<file path="src/rtl/wsp_scan_master.sv">
// -----------------------------------------------------------------------------
// wsp_scan_master
//
// Initiator side of an IEEE 1500 Wrapper Serial Port. Takes one scan command
// at a time, then runs CAPTURE -> SHIFT(len) -> UPDATE on the wrapper by
// driving the WSC strobes and WSI, collects WSO, and returns the shifted-out
// bits on a valid/ready response channel.
//
// Optional feature (macro WSP_SCAN_CNT_EN): adds output scan_cnt[15:0], a
// wrapping count of UPDATE cycles. Without the macro the port is absent.
//
// Ports
//   wrck       in   wrapper clock, all logic on posedge
//   wrst       in   synchronous active-high reset
//   cmd_valid  in   command offered
//   cmd_ready  out  master idle; command taken on cmd_valid & cmd_ready
//   cmd_wir    in   1 = instruction scan (WIR), 0 = data scan
//   cmd_len    in   bits to shift, 0..MAX_LEN (larger values are clamped)
//   cmd_data   in   shift-in data, bit 0 shifted first
//   rsp_valid  out  response available, held until rsp_ready
//   rsp_ready  in   response consumer ready
//   rsp_data   out  captured WSO bits, bit 0 = first bit out, bits >= len are 0
//   selectwir  out  WSC SelectWIR
//   capturewr  out  WSC CaptureWR
//   shiftwr    out  WSC ShiftWR
//   updatewr   out  WSC UpdateWR
//   wsi        out  serial data to the wrapper
//   wso        in   serial data from the wrapper (changes on negedge wrck)
//   scan_cnt   out  [WSP_SCAN_CNT_EN only] UPDATE cycle counter
// -----------------------------------------------------------------------------
module wsp_scan_master #(
  parameter  int MAX_LEN = 32,
  localparam int LEN_W   = $clog2(MAX_LEN + 1)
) (
  input  logic               wrck,
  input  logic               wrst,
  input  logic               cmd_valid,
  output logic               cmd_ready,
  input  logic               cmd_wir,
  input  logic [LEN_W-1:0]   cmd_len,
  input  logic [MAX_LEN-1:0] cmd_data,
  output logic               rsp_valid,
  input  logic               rsp_ready,
  output logic [MAX_LEN-1:0] rsp_data,
  output logic               selectwir,
  output logic               capturewr,
  output logic               shiftwr,
  output logic               updatewr,
  output logic               wsi,
  input  logic               wso
`ifdef WSP_SCAN_CNT_EN
  ,
  output logic [15:0]        scan_cnt
`endif
);

  typedef enum logic [2:0] {
    S_IDLE,
    S_CAPTURE,
    S_SHIFT,
    S_UPDATE,
    S_RESP
  } state_t;

  state_t             state_q;
  logic [LEN_W-1:0]   len_q;
  logic [LEN_W-1:0]   cnt_q;
  logic [MAX_LEN-1:0] data_q;
  logic [MAX_LEN-1:0] rsp_data_q;
  logic               rsp_valid_q;
  logic               cmd_ready_q;
  logic               selectwir_q;
  logic               capturewr_q;
  logic               shiftwr_q;
  logic               updatewr_q;
  logic               wsi_q;
`ifdef WSP_SCAN_CNT_EN
  logic [15:0]        scan_cnt_q;
`endif

  // Length to latch on acceptance, clamped to the register width.
  logic [LEN_W-1:0] len_d;
  always_comb begin
    len_d = cmd_len;
    if (cmd_len > LEN_W'(MAX_LEN)) begin
      len_d = LEN_W'(MAX_LEN);
    end
  end

  always_ff @(posedge wrck) begin
    if (wrst) begin
      state_q     <= S_IDLE;
      len_q       <= '0;
      cnt_q       <= '0;
      data_q      <= '0;
      rsp_data_q  <= '0;
      rsp_valid_q <= 1'b0;
      cmd_ready_q <= 1'b1;
      selectwir_q <= 1'b0;
      capturewr_q <= 1'b0;
      shiftwr_q   <= 1'b0;
      updatewr_q  <= 1'b0;
      wsi_q       <= 1'b0;
`ifdef WSP_SCAN_CNT_EN
      scan_cnt_q  <= '0;
`endif
    end else begin
      case (state_q)
        S_IDLE: begin
          if (cmd_valid) begin
            len_q       <= len_d;
            data_q      <= cmd_data;
            cnt_q       <= '0;
            rsp_data_q  <= '0;
            cmd_ready_q <= 1'b0;
            selectwir_q <= cmd_wir;
            capturewr_q <= 1'b1;
            state_q     <= S_CAPTURE;
          end
        end

        S_CAPTURE: begin
          capturewr_q <= 1'b0;
          if (len_q == '0) begin
            updatewr_q <= 1'b1;
            state_q    <= S_UPDATE;
          end else begin
            // First shift bit goes out in the cycle right after capture.
            shiftwr_q <= 1'b1;
            wsi_q     <= data_q[0];
            data_q    <= data_q >> 1;
            state_q   <= S_SHIFT;
          end
        end

        S_SHIFT: begin
          // The wrapper presented bit cnt_q on the preceding negedge; take it
          // now, at the edge that ends shift cycle cnt_q.
          rsp_data_q <= rsp_data_q | (MAX_LEN'(wso) << cnt_q);
          if (cnt_q == len_q - LEN_W'(1)) begin
            shiftwr_q  <= 1'b0;
            wsi_q      <= 1'b0;
            updatewr_q <= 1'b1;
            state_q    <= S_UPDATE;
          end else begin
            wsi_q  <= data_q[0];
            data_q <= data_q >> 1;
            cnt_q  <= cnt_q + LEN_W'(1);
          end
        end

        S_UPDATE: begin
          updatewr_q  <= 1'b0;
          selectwir_q <= 1'b0;
          rsp_valid_q <= 1'b1;
          state_q     <= S_RESP;
`ifdef WSP_SCAN_CNT_EN
          scan_cnt_q  <= scan_cnt_q + 16'd1;
`endif
        end

        S_RESP: begin
          // A command offered during the handshake waits for IDLE.
          if (rsp_ready) begin
            rsp_valid_q <= 1'b0;
            cmd_ready_q <= 1'b1;
            state_q     <= S_IDLE;
          end
        end

        default: begin
          state_q <= S_IDLE;
        end
      endcase
    end
  end

  assign cmd_ready = cmd_ready_q;
  assign rsp_valid = rsp_valid_q;
  assign rsp_data  = rsp_data_q;
  assign selectwir = selectwir_q;
  assign capturewr = capturewr_q;
  assign shiftwr   = shiftwr_q;
  assign updatewr  = updatewr_q;
  assign wsi       = wsi_q;
`ifdef WSP_SCAN_CNT_EN
  assign scan_cnt  = scan_cnt_q;
`endif

endmodule

</file>
<file path="config.mk">
export PLATFORM = ihp-sg13g2
export DESIGN_NAME = wsp_scan_master
export DESIGN_NICKNAME = d
export VERILOG_FILES = /design/src/rtl/wsp_scan_master.sv
export SDC_FILE = /design/constraint.sdc
export NUM_CORES = 1
export LEC_CHECK = 0
export ABC_AREA = 1
export BUFFER_PORTS_ARGS = -buffer_cell sg13g2_buf_2
export CAP_MARGIN = 25
export CORE_MARGIN = 25
export CORE_UTILIZATION = 45
export DETAILED_ROUTE_END_ITERATION = 8
export PLACE_DENSITY = 0.65
export SLEW_MARGIN = 20
export SYNTH_ARGS = -nofsm -noshare
export SYNTH_HDL_FRONTEND = slang
export SYNTH_SLANG_ARGS = --single-unit
</file>
<file path="constraint.sdc">
create_clock -name wrck -period 3.15 [get_ports wrck]
set_clock_uncertainty 0.05 [all_clocks]
set_input_delay 0 -clock wrck [delete_from_list [all_inputs] [get_ports wrck]]
set_output_delay 0 -clock wrck [all_outputs]
set_load 0.03 [all_outputs]
</file>
==> results of run 1 <==
cell type report:
type,instances,share of cell area
sequential,86,0.356
multi-input combinational,433,0.334
timing repair buffer,180,0.160
clock buffer,17,0.0634
tie,86,0.0528
inverter,62,0.0288
clock inverter,10,0.00460
worst max-delay path: stages (launching register included):
cell,delay (ps)
dfrbpq_1,240
inv_1,90
nand3b_1,80
nand3_1,180
nor2_1,340
inv_1,250
buf_1,210
nor2_2,170
a22oi_1,90
dlygate4sd3_1,410
nor2_1,50
timing repair:
action | 4_1_cts | 5_1_grt
setup buffers | 0 | 0
hold buffers | 48 | 0
gates resized for setup | 0 | 0
endpoints found under the hold margin | 47 | 0
per-layer routing:
metal | GRT usage | part of all wire | up-vias
Metal5 | 0 | 0 | -
Metal4 | 0 | 0.0095 | 0
Metal3 | 0.109 | 0.45 | 39
Metal2 | 0.169 | 0.55 | 1904
Metal1 | - | - | 2468
sequential cells by signal, indices dropped and copies added (netlist names), 3 cells and up:
| name | cells |
|---|---|
| data_q | 32 |
| rsp_data | 32 |
| cnt_q | 6 |
| len_q | 6 |
| state_q | 3 |
kinds of logic after synthesis:
| group | Yosys count | synth area share |
|---|---|---|
| compound gates | 90 | 0.0949 |
| buf+inv | 100 | 0.0804 |
| other cells | 1 | 0.000817 |
| flops | 86 | 0.474 |
| simple gates | 338 | 0.342 |
| xor+xnor | 5 | 0.00817 |
power by group through the flow:
| stage | combinational [mW] | sequential (mW) | clock, mW |
|---|---|---|---|
| 2_1_floorplan | 1.09 | 1.91 | 0 |
| 3_3_place_gp | 1.30 | 1.90 | 0 |
| 3_5_place_dp | 1.33 | 1.90 | 0 |
| 4_1_cts | 1.39 | 1.89 | 1.14 |
| 5_1_grt | 1.55 | 1.91 | 1.19 |
| 6_report | 1.39 | 1.89 | 1.12 |
how the worst max path moves through the flow:
stage	start	depth (start not counted)	end	slack, ps
3_3_place_gp	state_q[2]	9	cnt_q[1]	1290
4_1_cts	state_q[2]	10	len_q[1]	860
2_1_floorplan	len_q[1]	13	data_q[10]	1770
6_report	state_q[2]	10	len_q[2]	850
3_5_place_dp	len_q[1]	14	data_q[17]	1250
5_1_grt	state_q[2]	10	len_q[2]	640
Yosys cell counts, drive strengths merged:
cell type  instances  area (µm²)
nand2            156        1360
dfrbpq            86        4210
a21oi             72         659
nor2              68         508
inv               62         341
nand3             43         390
nor2b             41         477
buf               38         374
nor3              16         145
a22oi             12         130
nor4               8        87.1
o21ai              6        54.4
xnor2              4        58.1
nand4              3        32.7
nand2b             2        23.6
nand3b             1        12.7
tiehi              1        7.26
xor2               1        14.5
through the flow:
stage	worst slack, ps	area [µm²]
global placement	1290	10200
global route	636	11800
floorplan	1770	9510
CTS	860	11800
detailed placement	1250	10200
finish	853	11800
==> flow_summary.toml, run 1 <==
[route]
drtIter0Drc = 191
wl_per_cell_um = 20.4
routed_wl_um = 17800
vias = 4411
vias_per_cell = 5.05
ant_nets = 0
drt-metal2-wl_um = 9710
metal3_length_um = 7930
wl_metal4_um = 170
drcViolationCount = 0
firstDrtPassIters = 4

[power]
switching_share = 0.275
power.total_mw = 4.40
p_switching_mw = 1.21
p_leak_nw = 525
power_frac_seq = 0.429
p_int_mw = 3.19
ir_drop_mv = 8.81
p_comb_frac = 0.316
p_clk_frac = 0.255
power-per-cell-area_mw_per_mm2 = 372

[hold_path]
hold_class = "input port to register"
hold_depth = 5
hp-start = "cmd_valid"
worstHoldEndpoint = "capturewr"

[final_layout]
nets = 910
fin_cells = 874
areaGrowthSynthToFinish_pct = 33.0
final_cell_mix = "nand2_1, dfrbpq_1, tiehi"
drive_above_1_share = 0.228
n_antenna_cell = 0
num-fill-cells = 1010
final_common_cell = "nand2_1"
multi_input_area_mm2 = 0.00395
final_core_utilization = 0.622
regArea_mm2 = 0.00421

[synthesis]
yosysWarnings = 1
avgSynthCellArea_um2 = 14.3
netlist_area_mm2 = 0.00889
yosysUniqueCellTypes = 27
synth_cells = 620
seq_area_frac_synth = 0.474
yosys_register_bits = 86

[sta]
tightest_slew_ps = 351
final_hold_viol_count = 0
whs_ps = 121
setup_viol = 0
min_period_over_period = 0.729
fin_setup_tns_ps = 0
rsz0062_at_grt = "false"
drv_fanout = 1
finalCriticalPeriod_ps = 2300
final_max_slew_viol_count = 0
fmax_ghz = 0.435
slew_headroom = 0.860

[global_route]
grt_max_degree = 17
grt_usage = 0.0678
grt_antenna_before_repair = 0
grt_pass1_vias = 4698
overflow = 0
grt_pass1_wl_um = 28700

[place]
dpl.hpwl_um = 13700
place.gp.congestion = 0.526
dp_cells = 799
io_buffers = 82

[critical_path]
cp-start-kind = "register"
cp.required_ps = 3270
reg2reg_to = "len_q[2]"
r2r_cells = 10
r2r_slack_ps = 850
r2r-start = "state_q[2]"
worstPathArrival_ps = 2420
end_kind = "register"
worstSetupPathType = "register to register"
path_max_fanout = 7

[outcome]
outcome = "finished with violations"
violations = "fanout limit"

[floorplan]
initial_utilization = 0.468
die_h_um = 191
num_rows = 36
dieArea_mm2 = 0.0363
nWellTaps = 0
io_pins = 83
die_w_um = 191
core_mm2 = 0.0190

[clock_network]
cts_tree = "done"
worstSkewPairLatency_ps = 300
h-tree-depth = 4
cts.clk_slew.worst_paths_ps = 30
cts-root-buf = "buf_8"
cts_buffer_depth = 2
cts_buffers = 17
clock_sinks = 86

[run]
maxCapViolCount = 0
(Power assumes the default switching activity.)
==> run 2, diff against run 1 <==
--- a/config.mk
+++ b/config.mk
@@ -11,7 +11,7 @@
 export CORE_MARGIN = 25
 export CORE_UTILIZATION = 45
 export DETAILED_ROUTE_END_ITERATION = 8
-export PLACE_DENSITY = 0.65
+export PLACE_DENSITY = 0.68
 export SLEW_MARGIN = 20
 export SYNTH_ARGS = -nofsm -noshare
 export SYNTH_HDL_FRONTEND = slang
==> constraint.sdc (replaced) <==
create_clock -name wrck -period 1.97 [get_ports wrck]
set_clock_uncertainty 0.05 [all_clocks]
set_input_delay 0 -clock wrck [delete_from_list [all_inputs] [get_ports wrck]]
set_output_delay 0 -clock wrck [all_outputs]
set_load 0.03 [all_outputs]
==> run 2 against run 1 <==
  * Cell count increased by 0.23%
  * Critical path type unchanged
  * Highest routed layer unchanged
  * Clock power increased by 61%
  * Sequential share of layout area decreased by 0.082 points
  * Maximum frequency increased by 29%
  * Sequential power increased by 60%
  * The flow still finishes with violations (fanout limit)
  * Die area unchanged
  * Design area increased by 0.23%
==> flow_summary.toml, run 2 (synthesis results as in run 1) <==
[place]
dp_cells = 801
dpl.hpwl_um = 13700
place.gp.congestion = 0.530
io_buffers = 82
preCtsSetupSlack_ps = 226

[final_layout]
nets = 912
drive_above_1_share = 0.232
final_cell_mix = "nand2_1, dfrbpq_1, tiehi"
num-fill-cells = 1004
final_common_cell = "nand2_1"
areaGrowthSynthToFinish_pct = 33.4
n_antenna_cell = 0
fin_cells = 876

[power]
power_frac_seq = 0.428
p_clk_frac = 0.255
p_int_mw = 5.11
power-per-cell-area_mw_per_mm2 = 596
switching_share = 0.277
p_leak_nw = 524
ir_drop_mv = 14.4
p_comb_frac = 0.317
p_switching_mw = 1.96

[floorplan]
io_pins = 83
core_mm2 = 0.0190
die_w_um = 191
num_rows = 36
nWellTaps = 0
die_h_um = 191
initial_utilization = 0.468
dieArea_mm2 = 0.0363

[route]
vias = 4445
drtIter0Drc = 205
wl_per_cell_um = 20.4
routed_wl_um = 17800
vias_per_cell = 5.07
firstDrtPassIters = 4
ant_nets = 0
drcViolationCount = 0

[clock_network]
cts_tree = "done"
cts_hold_buf = 48
postCtsSetupRepairBufs = 0
worstSkewPairLatency_ps = 300
ctsResizeCount = 0
cts-root-buf = "buf_8"
cts.clk_slew.worst_paths_ps = 30
cts_buffer_depth = 2
cts_buffers = 17
clock_sinks = 86
h-tree-depth = 4

[run]
maxCapViolCount = 0

[critical_path]
slowest_delay_ps = 220
path_cells = "nor2_2 -> nand3_1 -> nor2_2 -> nand2b_2 -> nand2_2 -> nand2_2 -> nand2_2 -> nand3_1 -> buf_4 -> buf_1 -> buf_1 -> nand3_1 -> nor2b_2"
worstSetupPathType = "register to register"
cp.required_ps = 2100
cp-start-kind = "register"
r2r-start = "len_q[1]"
r2r_slack_ps = 190
r2r_cells = 13
cp_slowest_cell = "dfrbpq_1"
reg2reg_to = "data_q[23]"
worstSetupPathDepth = 13
worstPathArrival_ps = 1910
path_max_fanout = 8
cp_top_family = "simple AND/OR/NAND/NOR gates"
end_kind = "register"
crit_buf_inv = 3

[sta]
finalCriticalPeriod_ps = 1780
fin_ws_ps = 186
fmax_ghz = 0.561
drv_fanout = 1
setup_viol = 0
rsz0062_at_grt = "false"
min_period_over_period = 0.906
slew_headroom = 0.864
final_max_slew_viol_count = 0
final_hold_viol_count = 0
whs_ps = 193
fin_setup_tns_ps = 0
tightest_slew_ps = 341

[hold_path]
worstHoldEndpoint = "selectwir"
hp-start = "cmd_wir"
hold_depth = 4
hold_class = "input port to register"

[global_route]
overflow = 0
grt_pass1_vias = 4746
grt_usage = 0.0683
grt_max_degree = 17
grt_pass1_wl_um = 29000
grt_antenna_before_repair = 0

[outcome]
outcome = "finished with violations"
violations = "fanout limit"
-- run 2: cell count changes in the layout (fill, tap and decap cells not counted), sizes merged --
| cell | delta |
|---|---|
| buf | +2 |
-- run 2: worst max path at each step --
stage | from | to | slack, ps
2_1_floorplan | len_q[1] | data_q[10] | 590
3_3_place_gp | len_q[1] | data_q[14] | 270
3_5_place_dp | len_q[1] | data_q[25] | 230
4_1_cts | len_q[1] | data_q[14] | 200
5_1_grt | state_q[2] | len_q[0] | 1
6_report | len_q[1] | data_q[23] | 190
-- run 2: cell type report --
cell class	count	area, µm²	share of cell area
multi-input combinational	433	3950	0.334
sequential	86	4210	0.355
tie	86	624	0.0527
inverter	62	341	0.0288
clock buffer	17	749	0.0632
clock inverter	10	54.4	0.00459
timing repair buffer	182	1920	0.162
-- run 2: per-stage QoR --
step,cell area (µm²),utilization,total power [mW]
final,11900,0.624,7.06
after CTS,11900,0.624,7.10
after global routing,11900,0.624,7.46
after floorplan,9510,-,4.79
after global placement,10300,0.540,5.13
after detailed placement,10300,0.540,5.20
-- run 2: power by group through the flow --
stage | combinational (mW) | clock [mW] | sequential, mW
after floorplan | 1.75 | 0 | 3.05
after global placement | 2.09 | 0 | 3.04
after detailed placement | 2.15 | 0 | 3.05
after CTS | 2.24 | 1.83 | 3.03
after global routing | 2.50 | 1.90 | 3.06
final | 2.24 | 1.80 | 3.02
-- run 2: layer usage --
metal	vias to the layer above	wire length, µm	GRT usage
Metal1	2459	-	-
Metal2	1926	9650	0.173
Metal3	60	7840	0.107
Metal4	0	351	0
Metal5	-	0	0
-- run 2: tightest hold or removal path: stages --
cell and delay (ps):
dlygate4sd3_1 360, buf_2 70, inv_1 30, a21oi_1 50
==> run 3, diff against run 2 <==
--- a/config.mk
+++ b/config.mk
@@ -5,13 +5,13 @@
 export SDC_FILE = /design/constraint.sdc
 export NUM_CORES = 1
 export LEC_CHECK = 0
-export ABC_AREA = 1
+export ABC_AREA = 0
 export BUFFER_PORTS_ARGS = -buffer_cell sg13g2_buf_2
 export CAP_MARGIN = 25
 export CORE_MARGIN = 25
 export CORE_UTILIZATION = 45
 export DETAILED_ROUTE_END_ITERATION = 8
-export PLACE_DENSITY = 0.68
+export PLACE_DENSITY = 0.69
 export SLEW_MARGIN = 20
 export SYNTH_ARGS = -nofsm -noshare
 export SYNTH_HDL_FRONTEND = slang
==> run 3 against run 2 <==
  * The run still ends with fanout limit unresolved
  * Synthesized area decreased by 9.5%
  * Clock power decreased by 39%
  * Via count decreased by 6.3%
  * Combinational power decreased by 68%
  * Routed wire length decreased by 0.95%
  * Maximum frequency decreased by 1.6%
  * Power decreased by 37%
  * Global-route usage increased by 0.30 points
  * Non-clock buffer count increased by 9
  * Critical endpoint unchanged
==> flow_summary.toml, run 3 <==
[critical_path]
worstSetupPathType = "register to register"
reg2reg_to = "data_q[23]"
path_cells = "or4_1 -> xor2_1 -> nand3b_1 -> a221oi_1 -> o21ai_1 -> buf_2 -> a221oi_1"
cp-start-kind = "register"
end_kind = "register"
cp_slowest_cell = "o21ai_1"
crit_path_frequent_cell = "a221oi_1"
r2r_cells = 7
cp.required_ps = 2120
path_max_fanout = 8
slowest_delay_ps = 330
r2r_slack_ps = 160
worstPathArrival_ps = 1960
cp_top_family = "compound AO/OA/AOI/OAI gates"
r2r-start = "len_q[1]"
crit_buf_inv = 1

[route]
vias = 4163
wl_per_cell_um = 24.1
ant_nets = 0
vias_per_cell = 5.67
drcViolationCount = 0
drtIter0Drc = 196
routed_wl_um = 17700
firstDrtPassIters = 4

[run]
maxCapViolCount = 0

[final_layout]
areaGrowthSynthToFinish_pct = 32.3
final_area_mm2 = 0.0106
n_antenna_cell = 0
drive_above_1_share = 0.147
final_cell_mix = "dfrbpq_1, tiehi, buf_2"
nets = 770

[clock_network]
cts_buffer_depth = 2
clock_sinks = 86
worstSkewPairLatency_ps = 340
cts_tree = "done"
cts.clk_slew.worst_paths_ps = 40
cts_buffers = 17
cts-root-buf = "buf_4"
h-tree-depth = 4
postCtsSetupRepairBufs = 0

[synthesis]
synth_most_common_cell = "dfrbpq_1"
yosysWarnings = 1
yosys.area.top_type = "dfrbpq_1"
synth.area.top_cells = "dfrbpq_1, nor2_1, a221oi_1"
synth_cells = 482
seq_area_frac_synth = 0.524
yosys_register_bits = 86
yosysUniqueCellTypes = 30
netlist_area_mm2 = 0.00805
avgSynthCellArea_um2 = 16.7
yosys-top-cells-count = "dfrbpq_1, nor2_1, nand2b_1"
synth_ff_type = "dfrbpq_1"
synth_top_area_share = 0.524

[hold_path]
hold_depth = 4
hold_class = "input port to register"
hp-start = "cmd_data[31]"
worstHoldEndpoint = "data_q[31]"

[sta]
drv_fanout = 1
fin_setup_tns_ps = 0
finalCriticalPeriod_ps = 1810
fmax_ghz = 0.551
final_max_slew_viol_count = 0
tightest_slew_ps = 587
min_period_over_period = 0.921
fin_ws_ps = 156
setup_viol = 0
final_hold_viol_count = 0
rsz0062_at_grt = "false"
slew_headroom = 0.766

[floorplan]
nWellTaps = 0
die_w_um = 184
dieArea_mm2 = 0.0337
initial_utilization = 0.471
die_h_um = 184
core_mm2 = 0.0171
io_pins = 83
num_rows = 34

[power]
switching_share = 0.205
power_frac_seq = 0.594
power-per-cell-area_mw_per_mm2 = 418
power.total_mw = 4.45
ir_drop_mv = 5.15
p_switching_mw = 0.912
p_clk_frac = 0.245
p_int_mw = 3.54
p_comb_frac = 0.161
p_leak_nw = 463

[place]
io_buffers = 82
place.gp.congestion = 0.514
dpl-instance-area_mm2 = 0.00939
dpl.hpwl_um = 13400
preCtsSetupSlack_ps = 173

[global_route]
grt_pass1_wl_um = 28000
grt_usage = 0.0713
grt_antenna_before_repair = 0
overflow = 0
grt_pass1_vias = 4381
grt_max_degree = 17

[outcome]
outcome = "finished with violations"
violations = "fanout limit"
-- run 3: changes by cell type in the layout (fill, tap and decap cells not counted), moves of 16 or more --
cell / previous run / this run
a21oi_1: 71 / 18
a221oi_1: 0 / 34
a22oi_1: 12 / 33
buf_16: 16 / 0
buf_8: 1 / 17
inv_1: 70 / 18
nand2_1: 93 / 14
nand2_2: 63 / 0
nand2b_1: 1 / 45
nand3_1: 43 / 5
nor2b_2: 29 / 1
o21ai_1: 6 / 41
-- run 3: power by group through the flow --
stage / logic, mW / clock network (mW) / registers (mW)
finish: 0.718 / 1.09 / 2.64
global route: 0.800 / 1.19 / 2.65
CTS: 0.712 / 1.12 / 2.64
detailed placement: 0.650 / 0 / 2.67
global placement: 0.635 / 0 / 2.66
floorplan: 0.490 / 0 / 2.66
-- run 3: per-layer routing --
layer | GRT usage | wire length, µm | vias to the layer above
Metal1 | - | - | 2207
Metal2 | 0.187 | 9850 | 1864
Metal3 | 0.108 | 7340 | 92
Metal4 | 0 | 488 | 0
Metal5 | 0 | 0 | -
-- run 3: area by class of cell --
| class | instances | area, µm² |
|---|---|---|
| flip-flops and latches | 86 | 4210 |
| repair buffers | 191 | 2010 |
| multi-input cells | 336 | 3300 |
| tie cells | 86 | 624 |
| fillers | 904 | 6450 |
| inverters | 8 | 43.5 |
| clock inverters | 10 | 54.4 |
| clock buffers | 17 | 392 |
-- run 3: what timing repair did --
| item | CTS | global route |
|---|---|---|
| resized for setup | 0 | 1 |
| endpoints found under the hold margin | 60 | 0 |
| hold buffers | 49 | 0 |
| setup endpoints to repair | 0 | 5 |
-- run 3: tightest hold or removal path, cell delays in order --
cell           delay (ps)
dlygate4sd3_1         360
buf_2                  80
nand3_1                40
o21ai_1                40
-- run 3: worst max path at each step --
stage	startpoint	to	slack [ps]	cells after the start
floorplan	len_q[1]	data_q[10]	540	10
global placement	len_q[1]	data_q[27]	220	7
detailed placement	len_q[1]	data_q[23]	170	7
CTS	state_q[0]	len_q[0]	140	7
global route	len_q[2]	data_q[23]	20	7
finish	len_q[1]	data_q[23]	160	7
-- run 3: metrics by stage --
stage / hold WS (ps) / instances / utilization
after floorplan: 48.7 / 567 / -
after global placement: 126 / 658 / 0.549
after detailed placement: 125 / 658 / 0.549
after CTS: 146 / 734 / 0.622
after global routing: 136 / 734 / 0.623
final: 159 / 734 / 0.623
-- run 3: kinds of logic (layout without fill, tap and decap cells) --
logic type,count (synthesis),in the layout,synth area share
and+or+nand+nor,201,201,0.220
AOI/OAI and AO/OA,127,127,0.174
DFF,86,86,0.524
buffers and inverters,59,226,0.0659
xor gates and xnor gates,5,5,0.00902
muxes,3,3,0.00677
other,1,86,0.000902
